File: config.mk
export PLATFORM = asap7
export DESIGN_NAME = cache_mem_arbiter
export DESIGN_NICKNAME = d
export VERILOG_FILES = /design/src/rtl/cache_mem_arbiter.sv
export SDC_FILE = /design/constraint.sdc
export NUM_CORES = 1
export LEC_CHECK = 0
export BUFFER_PORTS_ARGS = -buffer_cell BUFx2_ASAP7_75t_R
export CORE_AREA = 1 1 46.3 46.5
export CORNER = BC
export CTS_CLUSTER_DIAMETER = 8
export DETAILED_ROUTE_END_ITERATION = 12
export DIE_AREA = 0 0 47.3 47.5
export PLACE_DENSITY = 0.37
export SLEW_MARGIN = 25
export SYNTH_ARGS = -nofsm -noshare
export SYNTH_HDL_FRONTEND = slang
export SYNTH_SLANG_ARGS = --single-unit
File: constraint.sdc
# times in ps, capacitances in fF
create_clock -name clk -period 540 [get_ports clk]
set_clock_uncertainty 15 [all_clocks]
set_input_delay 81 -clock clk [delete_from_list [all_inputs] [get_ports clk]]
set_output_delay 81 -clock clk [all_outputs]
set_load 2 [all_outputs]
File: src/rtl/cache_mem_arbiter.sv
`default_nettype none
// ============================================================================
// Module      : cache_mem_arbiter
// Description : Shares a single physical-memory line port between the
//               I-cache and D-cache miss paths. One requester is granted at a
//               time. Its address, write line and command are latched into
//               registered pmem outputs. The pmem completion is routed back to
//               the granted cache only.
// Ports       : clk, rst_n                 clock, async active-low reset
//               i_read/i_addr              I-cache line read request
//               i_rdata/i_resp             I-cache read line / completion pulse
//               d_read/d_write/d_addr      D-cache refill / writeback request
//               d_wdata                    D-cache writeback line
//               d_rdata/d_resp             D-cache read line / completion pulse
//               pmem_read/pmem_write       registered memory command
//               pmem_addr/pmem_wdata       registered address / write line
//               pmem_rdata/pmem_resp       memory read line / completion pulse
// Revision    : 1.0 - initial release
// ============================================================================
module cache_mem_arbiter #(
    parameter int ADDR_W = 32,
    parameter int LINE_W = 256
) (
    input  logic              clk,
    input  logic              rst_n,
    input  logic              i_read,
    input  logic [ADDR_W-1:0] i_addr,
    output logic [LINE_W-1:0] i_rdata,
    output logic              i_resp,
    input  logic              d_read,
    input  logic              d_write,
    input  logic [ADDR_W-1:0] d_addr,
    input  logic [LINE_W-1:0] d_wdata,
    output logic [LINE_W-1:0] d_rdata,
    output logic              d_resp,
    output logic              pmem_read,
    output logic              pmem_write,
    output logic [ADDR_W-1:0] pmem_addr,
    output logic [LINE_W-1:0] pmem_wdata,
    input  logic [LINE_W-1:0] pmem_rdata,
    input  logic              pmem_resp
);

    localparam logic [1:0] c_ST_IDLE    = 2'd0;
    localparam logic [1:0] c_ST_SERVE_I = 2'd1;
    localparam logic [1:0] c_ST_SERVE_D = 2'd2;

    logic [1:0]        r_state;
    logic              r_last_d;      // 1: last contended grant went to D
    logic              r_pmem_read;
    logic              r_pmem_write;
    logic [ADDR_W-1:0] r_pmem_addr;
    logic [LINE_W-1:0] r_pmem_wdata;

    logic w_ireq;
    logic w_dreq;
    logic w_both;
    logic w_grant_d;
    logic w_grant_i;

    always_comb begin
        w_ireq    = i_read;
        w_dreq    = d_read | d_write;
        w_both    = w_ireq & w_dreq;
        // On contention the side opposite to the last contended winner goes.
        w_grant_d = w_dreq & (~w_ireq | ~r_last_d);
        w_grant_i = w_ireq & ~w_grant_d;
    end

    always_ff @(posedge clk or negedge rst_n) begin
        if (!rst_n) begin
            r_state      <= c_ST_IDLE;
            r_last_d     <= 1'b0;
            r_pmem_read  <= 1'b0;
            r_pmem_write <= 1'b0;
            r_pmem_addr  <= '0;
            r_pmem_wdata <= '0;
        end else begin
            case (r_state)
                c_ST_IDLE: begin
                    if (w_grant_d) begin
                        r_state      <= c_ST_SERVE_D;
                        r_pmem_addr  <= d_addr;
                        // Writeback wins over refill when both are raised.
                        r_pmem_write <= d_write;
                        r_pmem_read  <= ~d_write;
                        if (d_write) begin
                            r_pmem_wdata <= d_wdata;
                        end
                        if (w_both) begin
                            r_last_d <= 1'b1;
                        end
                    end else if (w_grant_i) begin
                        r_state      <= c_ST_SERVE_I;
                        r_pmem_addr  <= i_addr;
                        r_pmem_read  <= 1'b1;
                        r_pmem_write <= 1'b0;
                        if (w_both) begin
                            r_last_d <= 1'b0;
                        end
                    end
                end
                c_ST_SERVE_I, c_ST_SERVE_D: begin
                    // Command and address stay frozen until memory completes.
                    if (pmem_resp) begin
                        r_state      <= c_ST_IDLE;
                        r_pmem_read  <= 1'b0;
                        r_pmem_write <= 1'b0;
                    end
                end
                default: begin
                    r_state      <= c_ST_IDLE;
                    r_pmem_read  <= 1'b0;
                    r_pmem_write <= 1'b0;
                end
            endcase
        end
    end

    // Completion is passed straight through to the granted side only; a
    // stray pmem_resp while idle produces nothing.
    assign i_resp     = (r_state == c_ST_SERVE_I) & pmem_resp;
    assign d_resp     = (r_state == c_ST_SERVE_D) & pmem_resp;
    assign i_rdata    = pmem_rdata;
    assign d_rdata    = pmem_rdata;

    assign pmem_read  = r_pmem_read;
    assign pmem_write = r_pmem_write;
    assign pmem_addr  = r_pmem_addr;
    assign pmem_wdata = r_pmem_wdata;

endmodule
`default_nettype wire
==> results of run 1 <==
per-stage QoR:
stage,instances,total power [uW]
final,2714,5380
after global routing,2714,5630
after CTS,2711,5480
after detailed placement,2614,3770
after global placement,2614,3770
after floorplan,2131,3110
flip-flops by register name, summed over array words and instances, names as in the netlist:
name / count
pmem_read: 1
r_last_d: 1
pmem_wdata: 256
pmem_write: 1
r_state: 2
pmem_addr: 32
timing repair:
item,CTS,global route
endpoints found under the setup margin,0,0
setup buffers,0,0
endpoints found under the hold margin,37,0
gates resized for setup,0,0
hold buffers,17,0
path summary, 6_finish.rpt:
kind | to | cells after the start | startpoint
setup / recovery | pmem_wdata[47] | 7 | r_state[1]
hold / removal | pmem_wdata[170] | 2 | rst_n
setup reg to reg | pmem_wdata[47] | 7 | r_state[1]
hold reg to reg | pmem_wdata[16] | 2 | pmem_wdata[16]
max in group asynchronous | pmem_wdata[144] | 4 | rst_n
min in group clk | pmem_wdata[41] | 3 | d_wdata[41]
kinds of logic (layout without fill, tap and decap cells):
| logic type | after synthesis | after routing | synth area share |
|---|---|---|---|
| AOI/OAI and AO/OA | 361 | 361 | 0.157 |
| xor gates and xnor gates | 1 | 1 | 0.000691 |
| other | 1 | 293 | 0.000189 |
| DFF | 293 | 293 | 0.479 |
| and+or+nand+nor | 300 | 300 | 0.113 |
| adders and majority gates | 1 | 1 | 0.000566 |
| buffers and inverters | 882 | 1044 | 0.250 |
where the power goes:
part           leakage (uW)  switching [uW]  internal, uW
combinational        0.0850            1130          1060
clock                0.0235             496          1180
sequential           0.0335             140          1380
layout make-up:
| type | instances | area, um^2 |
|---|---|---|
| repair buffers | 671 | 50.6 |
| clock buffers | 54 | 20.6 |
| clock inverters | 26 | 4.45 |
| well taps | 421 | 12.3 |
| inverters | 293 | 12.8 |
| tie cells | 293 | 12.8 |
| flip-flops and latches | 293 | 111 |
| multi-input cells | 663 | 62.9 |
| fillers | 8221 | 1770 |
cells in the mapped netlist, types with 3 or more instances:
cell type	instances	area [um^2]
NAND2x1	33	2.89
DFFASRHQNx1	293	111
AO21x1	71	6.21
BUFx12f	3	0.787
BUFx3	6	0.525
NOR2x1	3	0.262
AO21x2	220	22.5
OAI21x1	3	0.350
INVx1	292	12.8
OA21x2	35	3.57
BUFx6f	22	3.21
AND3x1	4	0.350
BUFx2	558	40.7
AND2x2	258	22.6
OA211x2	32	3.73
worst max-delay path, cell delays in order (launching register included):
cell and delay (ps):
DFFASRHQNx1 59, AND3x1 29, OA21x2 21, BUFx16f 16
BUFx16f 25, BUFx6f 25, AND2x2 27, AO21x2 12
per-layer routing:
layer  vias to the layer above  track usage  wire length (um)
M3                        1215       0.0760              3450
M6                          26       0.0252               488
M1                        5612            -                 -
M4                         857       0.0611              2240
M7                           -            0                 3
M5                         433       0.0224               818
M2                        8691        0.108              3810
==> impl_metrics.env, run 1 <==
export IMPL_drtIter0Drc=260
export IMPL_hold_viol=0
export IMPL_fp_coreArea_um2=2050
export IMPL_hold_class="input port to async pin"
export IMPL_fin_tns_setup_ps=0
export IMPL_clock_fmax_mhz=3270
export IMPL_tightest_slew_ps=204
export IMPL_grt_pass1_wl_mm=13.8
export IMPL_syn_area_um2=232
export IMPL_place_area_um2=260
export IMPL_required_ps=577
export IMPL_cts_tree="built"
export IMPL_synthCells=1839
export IMPL_synth_ff_type="DFFASRHQNx1"
export IMPL_cts_buffers=44
export IMPL_critical_path_arrival_ps=343
export IMPL_via_count=16800
export IMPL_period_needed_ps=305
export IMPL_cts_sinks=293
export IMPL_clk_latency_ps=70
export IMPL_preCtsSetupSlack_ps=192
export IMPL_relSlewSlack=0.363
export IMPL_area_growth_pct=23.9
export IMPL_viasPerCell=6.20
export IMPL_rrSetupSlack_ps=235
export IMPL_fp_dieH_um=47.5
export IMPL_cp_end_kind="register"
export IMPL_die_area_um2=2250
export IMPL_htree_levels=2
export IMPL_rsz0062_at_grt="false"
export IMPL_yosys_warnings=1
export IMPL_layout_commonest_cell="BUFx2"
export IMPL_maxCapViolCount=0
export IMPL_report_final_slew_viol_count=0
export IMPL_finalCritPeriodShare=0.566
export IMPL_ant_nets=0
export IMPL_synthArstFlopShare=1.00
export IMPL_wl_per_cell_um=3.98
export IMPL_leakage_uw=0.142
export IMPL_grt_pass1_vias=15300
export IMPL_drc=0
export IMPL_overflow=0
export IMPL_row_count=168
export IMPL_ctsLongestPathBuffers=3
export IMPL_diodes=0
export IMPL_cts_root_buf="BUFx16f"
export IMPL_max_vdd_ir_drop_mv=4.18
export IMPL_initial_core_util=0.113
export IMPL_pin_count=1386
export IMPL_finalSetupViolCount=0
export IMPL_synth_cell_type_count=21
export IMPL_dp_hpwl_mm=8.81
export IMPL_power_density_nw_per_um2=18700
export IMPL_drt_first_pass_iters=4
export IMPL_crit_fanout=47
export IMPL_drive_gt1_frac=0.567
export IMPL_final_area_um2=287
export IMPL_finalCoreUtilization=0.140
export IMPL_outcome="completed"
export IMPL_place_congestion=0.551
export IMPL_cts_clk_slew_worst_paths_ps=10
export IMPL_setup_slack_ps=235
export IMPL_critPathKind="register to register"
export IMPL_holdWs_ps=6.50
export IMPL_avgSynthCellArea_um2=0.126
export IMPL_nets=2841
export IMPL_critPathLaunchType="register"
export IMPL_grt_max_degree=72
export IMPL_grtUsageTotal=0.0555
export IMPL_ys_seq_area_frac=0.479
export IMPL_ys_ff_latch=293
export IMPL_final_cell_mix="636 x BUFx2, 293 x DFFASRHQNx1, 293 x TIEHIx1"
export IMPL_portBuffers=617
export IMPL_die_w_um=47.3
export IMPL_drt_total_wl_mm=10.8
Note: power is estimated with default switching activity, not from simulation.
==> run 2: changes to the inputs <==
Clock period 540 ps to 300 ps, I/O delays scaled along.
==> run 2 against run 1 <==
Register-to-register slack lost 210 ps. Combinational power is 100% higher. Cell count is 29% higher. Sequential cell count stayed put. Critical path type unchanged. Largest cell class unchanged. Clock power rose by 96%.
==> impl_metrics.env, run 2 (synthesis gave the netlist of run 1 again) <==
export IMPL_outcome="completed"
export IMPL_clock_fmax_mhz=3600
export IMPL_fp_coreArea_um2=2050
export IMPL_overflow=0
export IMPL_wl_per_cell_um=3.19
export IMPL_holdWs_ps=3.25
export IMPL_switchingPower_uw=3400
export IMPL_drc=0
export IMPL_period_needed_ps=278
export IMPL_rsz0062_at_grt="false"
export IMPL_area_growth_pct=50.5
export IMPL_largest_reg_flops=256
export IMPL_row_count=168
export IMPL_nets=3636
export IMPL_die_area_um2=2250
export IMPL_cts_buffers=47
export IMPL_rr_endpoint="pmem_wdata[180]"
export IMPL_hold_viol=0
export IMPL_r2r_start="r_state[0]"
export IMPL_cpPeakStageDelay_ps=53
export IMPL_cp_end_kind="register"
export IMPL_seqPwrFrac=0.262
export IMPL_layout_commonest_cell="BUFx2"
export IMPL_preCtsSetupSlack_ps=35.3
export IMPL_drt_first_pass_iters=4
export IMPL_die_w_um=47.3
export IMPL_report_final_slew_viol_count=0
export IMPL_cts_clk_slew_worst_paths_ps=10
export IMPL_diodes=0
export IMPL_drtIter0Drc=381
export IMPL_via_count=20500
export IMPL_min_path_cells=4
export IMPL_cts_root_buf="BUFx16f"
export IMPL_fin_tns_setup_ps=0
export IMPL_crit_path_end="pmem_wdata[180]"
export IMPL_combPwrFrac=0.423
export IMPL_pwr_share_clk=0.315
export IMPL_fp_dieH_um=47.5
export IMPL_cts_tree="built"
export IMPL_maxCapViolCount=0
export IMPL_rrSetupSlack_ps=22
export IMPL_required_ps=345
export IMPL_relSlewSlack=0.528
export IMPL_ant_nets=0
export IMPL_path_cells="AND3x1, OA21x2, BUFx3, BUFx6f, AND2x2, BUFx2, AO21x2, BUFx2"
export IMPL_initial_core_util=0.113
export IMPL_switching_share=0.326
export IMPL_critical_path_arrival_ps=323
export IMPL_drive_gt1_frac=0.679
export IMPL_grtUsageTotal=0.0574
export IMPL_hold_class="input port to register"
export IMPL_path_common_cell="BUFx2"
export IMPL_crit_buf_inv=4
export IMPL_htree_levels=2
export IMPL_viasPerCell=5.83
export IMPL_leakage_uw=0.181
export IMPL_crit_cells=8
export IMPL_crit_family="buffers and inverters"
export IMPL_ctsLongestPathBuffers=3
export IMPL_critical_path_startpoint="r_state[0]"
export IMPL_grt_pass1_wl_mm=14.5
export IMPL_finalCritPeriodShare=0.925
export IMPL_critPathKind="register to register"
export IMPL_grt_pass1_vias=17700
export IMPL_finalSetupViolCount=0
export IMPL_setup_slack_ps=22.5
export IMPL_dp_hpwl_mm=8.89
export IMPL_pin_count=1386
export IMPL_p_int_uw=7030
export IMPL_grt_max_degree=55
export IMPL_max_vdd_ir_drop_mv=6.86
export IMPL_drt_total_wl_mm=11.2
export IMPL_cts_sinks=293
export IMPL_crit_fanout=29
export IMPL_place_congestion=0.563
export IMPL_power_density_nw_per_um2=29900
export IMPL_tightest_slew_ps=151
export IMPL_cpMaxStageDelayCell="DFFASRHQNx1"
export IMPL_final_cell_mix="1419 x BUFx2, 293 x DFFASRHQNx1, 293 x TIEHIx1"
export IMPL_clk_latency_ps=72
export IMPL_critPathLaunchType="register"
export IMPL_reg2regPathDepth=8
export IMPL_portBuffers=617
run 2: power by group through the flow:
stage | clock [uW] | sequential [uW] | combinational, uW
after floorplan | 0 | 2730 | 2860
after global placement | 0 | 2760 | 4030
after detailed placement | 0 | 2750 | 4020
after CTS | 3340 | 2730 | 4420
after global routing | 3420 | 2760 | 4700
final | 3290 | 2730 | 4410
run 2: final cells by class:
type	count	area, um^2
fill	8739	1700
sequential	293	111
timing repair buffer	1463	108
multi-input combinational	663	62.9
clock buffer	56	21.7
inverter	293	12.8
tie	293	12.8
tap	421	12.3
clock inverter	31	7.25
run 2: worst min path at each step:
stage / from / to / slack [ps]
global placement: rst_n / pmem_wdata[171] / 29
global route: d_wdata[86] / pmem_wdata[86] / 0.03
floorplan: rst_n / pmem_addr[0] / 13
detailed placement: rst_n / pmem_wdata[171] / 30
CTS: d_wdata[40] / pmem_wdata[40] / -29
finish: d_wdata[123] / pmem_wdata[123] / 3
run 2: stage by stage:
| stage | total power [uW] | instance area [um^2] | cells | utilization |
|---|---|---|---|---|
| global placement | 6780 | 262 | 2624 | 0.127 |
| detailed placement | 6770 | 262 | 2624 | 0.127 |
| finish | 10400 | 349 | 3513 | 0.170 |
| global route | 10900 | 349 | 3513 | 0.170 |
| CTS | 10500 | 330 | 3256 | 0.161 |
| floorplan | 5600 | 245 | 2131 | - |
run 2: timing repair:
item                       CTS  global route
resized for setup            0             1
hold buffers               545           256
hold endpoints to repair   364           127
setup buffers                0             1
setup endpoints to repair    0            15
run 2: routing by layer:
metal	vias up	share of wire	wire length, um	GRT usage
M1	7206	-	-	-
M2	10500	0.36	4000	0.114
M3	1402	0.34	3760	0.0820
M4	884	0.19	2170	0.0582
M5	435	0.074	835	0.0231
M6	20	0.041	457	0.0234
M7	-	0.000089	1	0
run 2: worst register-to-register path, stage by stage, from the launching register on:
cell and delay (ps):
DFFASRHQNx1 53, AND3x1 28, OA21x2 27, BUFx3 28
BUFx6f 46, AND2x2 34, BUFx2 12, AO21x2 11
BUFx2 12
==> run 3: changes to the inputs <==
Settings changed: CORE_AREA 1 1 46.3 46.5 to 1.2 1.2 46.5 46.7, DIE_AREA 0 0 47.3 47.5 to 0 0 47.7 47.9, HOLD_SLACK_MARGIN set to 12.0.
==> run 3 against run 2 <==
Sequential cell count did not move. Worst hold slack better by 11 ps. Cell count up 6.0%. First-iteration DRC count down 28%. Power up 2.7%. Wire length decreased by 0.79%. Via count is 3.4% higher. Clock-buffer cell count down 3. Largest power group unchanged.
==> impl_metrics.env, run 3 (synthesis gave the netlist of run 1 again) <==
export IMPL_outcome="completed"
export IMPL_die_w_um=47.7
export IMPL_rsz0062_at_grt="false"
export IMPL_viasPerCell=5.69
export IMPL_leakage_uw=0.192
export IMPL_cts_buffers=45
export IMPL_via_count=21200
export IMPL_report_final_slew_viol_count=0
export IMPL_fp_dieH_um=47.9
export IMPL_instances_no_fill=3725
export IMPL_layout_commonest_cell="BUFx2"
export IMPL_path_cells="AND3x1, OA21x2, BUFx3, BUFx6f, AND2x2, BUFx2, AO21x1, BUFx2"
export IMPL_cts_root_buf="BUFx16f"
export IMPL_cts_tree="built"
export IMPL_fp_coreArea_um2=2040
export IMPL_pwr_share_clk=0.292
export IMPL_required_ps=343
export IMPL_switching_share=0.325
export IMPL_dp_hpwl_mm=8.82
export IMPL_drtIter0Drc=275
export IMPL_place_congestion=0.543
export IMPL_multi_input_area_um2=62.9
export IMPL_area_growth_pct=56.6
export IMPL_cts_sinks=293
export IMPL_die_area_um2=2280
export IMPL_largest_reg_flops=256
export IMPL_critPathLaunchType="register"
export IMPL_path_common_cell="BUFx2"
export IMPL_clk_latency_ps=71
export IMPL_diodes=0
export IMPL_row_count=167
export IMPL_hold_class="input port to register"
export IMPL_p_int_uw=7230
export IMPL_drt_total_wl_mm=11.1
export IMPL_ctsLongestPathBuffers=3
export IMPL_grt_max_degree=56
export IMPL_relSlewSlack=0.460
export IMPL_hold_viol=0
export IMPL_htree_levels=2
export IMPL_critPathKind="register to register"
export IMPL_cts_resized=0
export IMPL_fillers=8734
export IMPL_fin_tns_setup_ps=0
export IMPL_final_cell_mix="1630 x BUFx2, 293 x DFFASRHQNx1, 293 x TIEHIx1"
export IMPL_crit_fanout=45
export IMPL_period_needed_ps=296
export IMPL_cpPeakStageDelay_ps=56
export IMPL_pin_count=1386
export IMPL_post_cts_repair_setup_buffers=0
export IMPL_ant_nets=0
export IMPL_tightest_slew_ps=173
export IMPL_initial_core_util=0.114
export IMPL_cp_end_kind="register"
export IMPL_drive_gt1_frac=0.700
export IMPL_power_density_nw_per_um2=29500
export IMPL_switchingPower_uw=3480
export IMPL_seq_area_um2=111
export IMPL_dpl_cell_count=2629
export IMPL_grt_pass1_vias=17700
export IMPL_portBuffers=617
export IMPL_clock_fmax_mhz=3380
export IMPL_finalCritPeriodShare=0.987
export IMPL_wl_per_cell_um=2.99
export IMPL_max_vdd_ir_drop_mv=5.75
export IMPL_finalSetupViolCount=0
export IMPL_cpMaxStageDelayCell="DFFASRHQNx1"
export IMPL_seqPwrFrac=0.255
export IMPL_critical_path_arrival_ps=339
export IMPL_holdWs_ps=14.0
export IMPL_nets=3852
export IMPL_drt_first_pass_iters=4
export IMPL_drc=0
export IMPL_combPwrFrac=0.453
export IMPL_grtUsageTotal=0.0555
export IMPL_grt_pass1_wl_mm=14.4
export IMPL_cts_clk_slew_worst_paths_ps=18
export IMPL_overflow=0
export IMPL_maxCapViolCount=0
## run 3: changes by cell type in the layout (fill, tap and decap cells not counted), moves of 2 or more
cell    before   now
BUFx2     1419  1630
BUFx3       29    35
BUFx12       1     4
BUFx8        5     2
BUFx24      43    41
INVx4        4     6
INVx8        0     2
## run 3: power by group through the flow
stage | sequential (uW) | combinational [uW] | clock [uW]
after global routing | 2760 | 5190 | 3260
after detailed placement | 2750 | 4100 | 0
after floorplan | 2730 | 2860 | 0
final | 2730 | 4850 | 3130
after global placement | 2760 | 4100 | 0
after CTS | 2730 | 4720 | 3190
## run 3: metal layers
metal / track usage / wire length [um]
M2: 0.106 / 3960
M3: 0.0801 / 3840
M4: 0.0612 / 2150
M5: 0.0208 / 732
M6: 0.0224 / 445
M7: 0 / 1
## run 3: path summary, 6_finish.rpt
check                              start              end  slack (ps)  cells after the start
max                           r_state[1]   pmem_wdata[25]           4                      8
min                         d_wdata[207]  pmem_wdata[207]          14                      6
max reg2reg                   r_state[1]   pmem_wdata[25]           4                      8
min reg2reg                pmem_wdata[9]    pmem_wdata[9]          34                      2
max in group asynchronous          rst_n  pmem_wdata[103]         133                      6
min in group asynchronous          rst_n  pmem_wdata[176]          32                      5
## run 3: cell type report
cell class | count | area share
clock buffers | 53 | 0.0565
well taps | 418 | 0.0336
multi-input cells | 663 | 0.173
inverters | 293 | 0.0353
tie cells | 293 | 0.0353
flip-flops and latches | 293 | 0.306
clock inverters | 31 | 0.0175
repair buffers | 1681 | 0.343
## run 3: metrics by stage
stage | utilization | power (uW) | worst slack, ps | cell area (um^2)
2_1_floorplan | - | 5600 | 102 | 245
3_3_place_gp | 0.129 | 6860 | 36.8 | 263
3_5_place_dp | 0.129 | 6860 | 36.0 | 263
4_1_cts | 0.161 | 10600 | 22.5 | 329
5_1_grt | 0.178 | 11200 | 0.0424 | 363
6_report | 0.178 | 10700 | 3.86 | 363
## run 3: timing repair
item	CTS	global route
endpoints found under the setup margin	0	0
hold buffers	545	467
hold endpoints to repair	552	158
## run 3: worst max-delay path: cells and delay by family, from the launching register on
kind	cells	cell delay, ps
buf+inv	4	64
simple gates	2	57
flops	1	56
compound gates	2	44
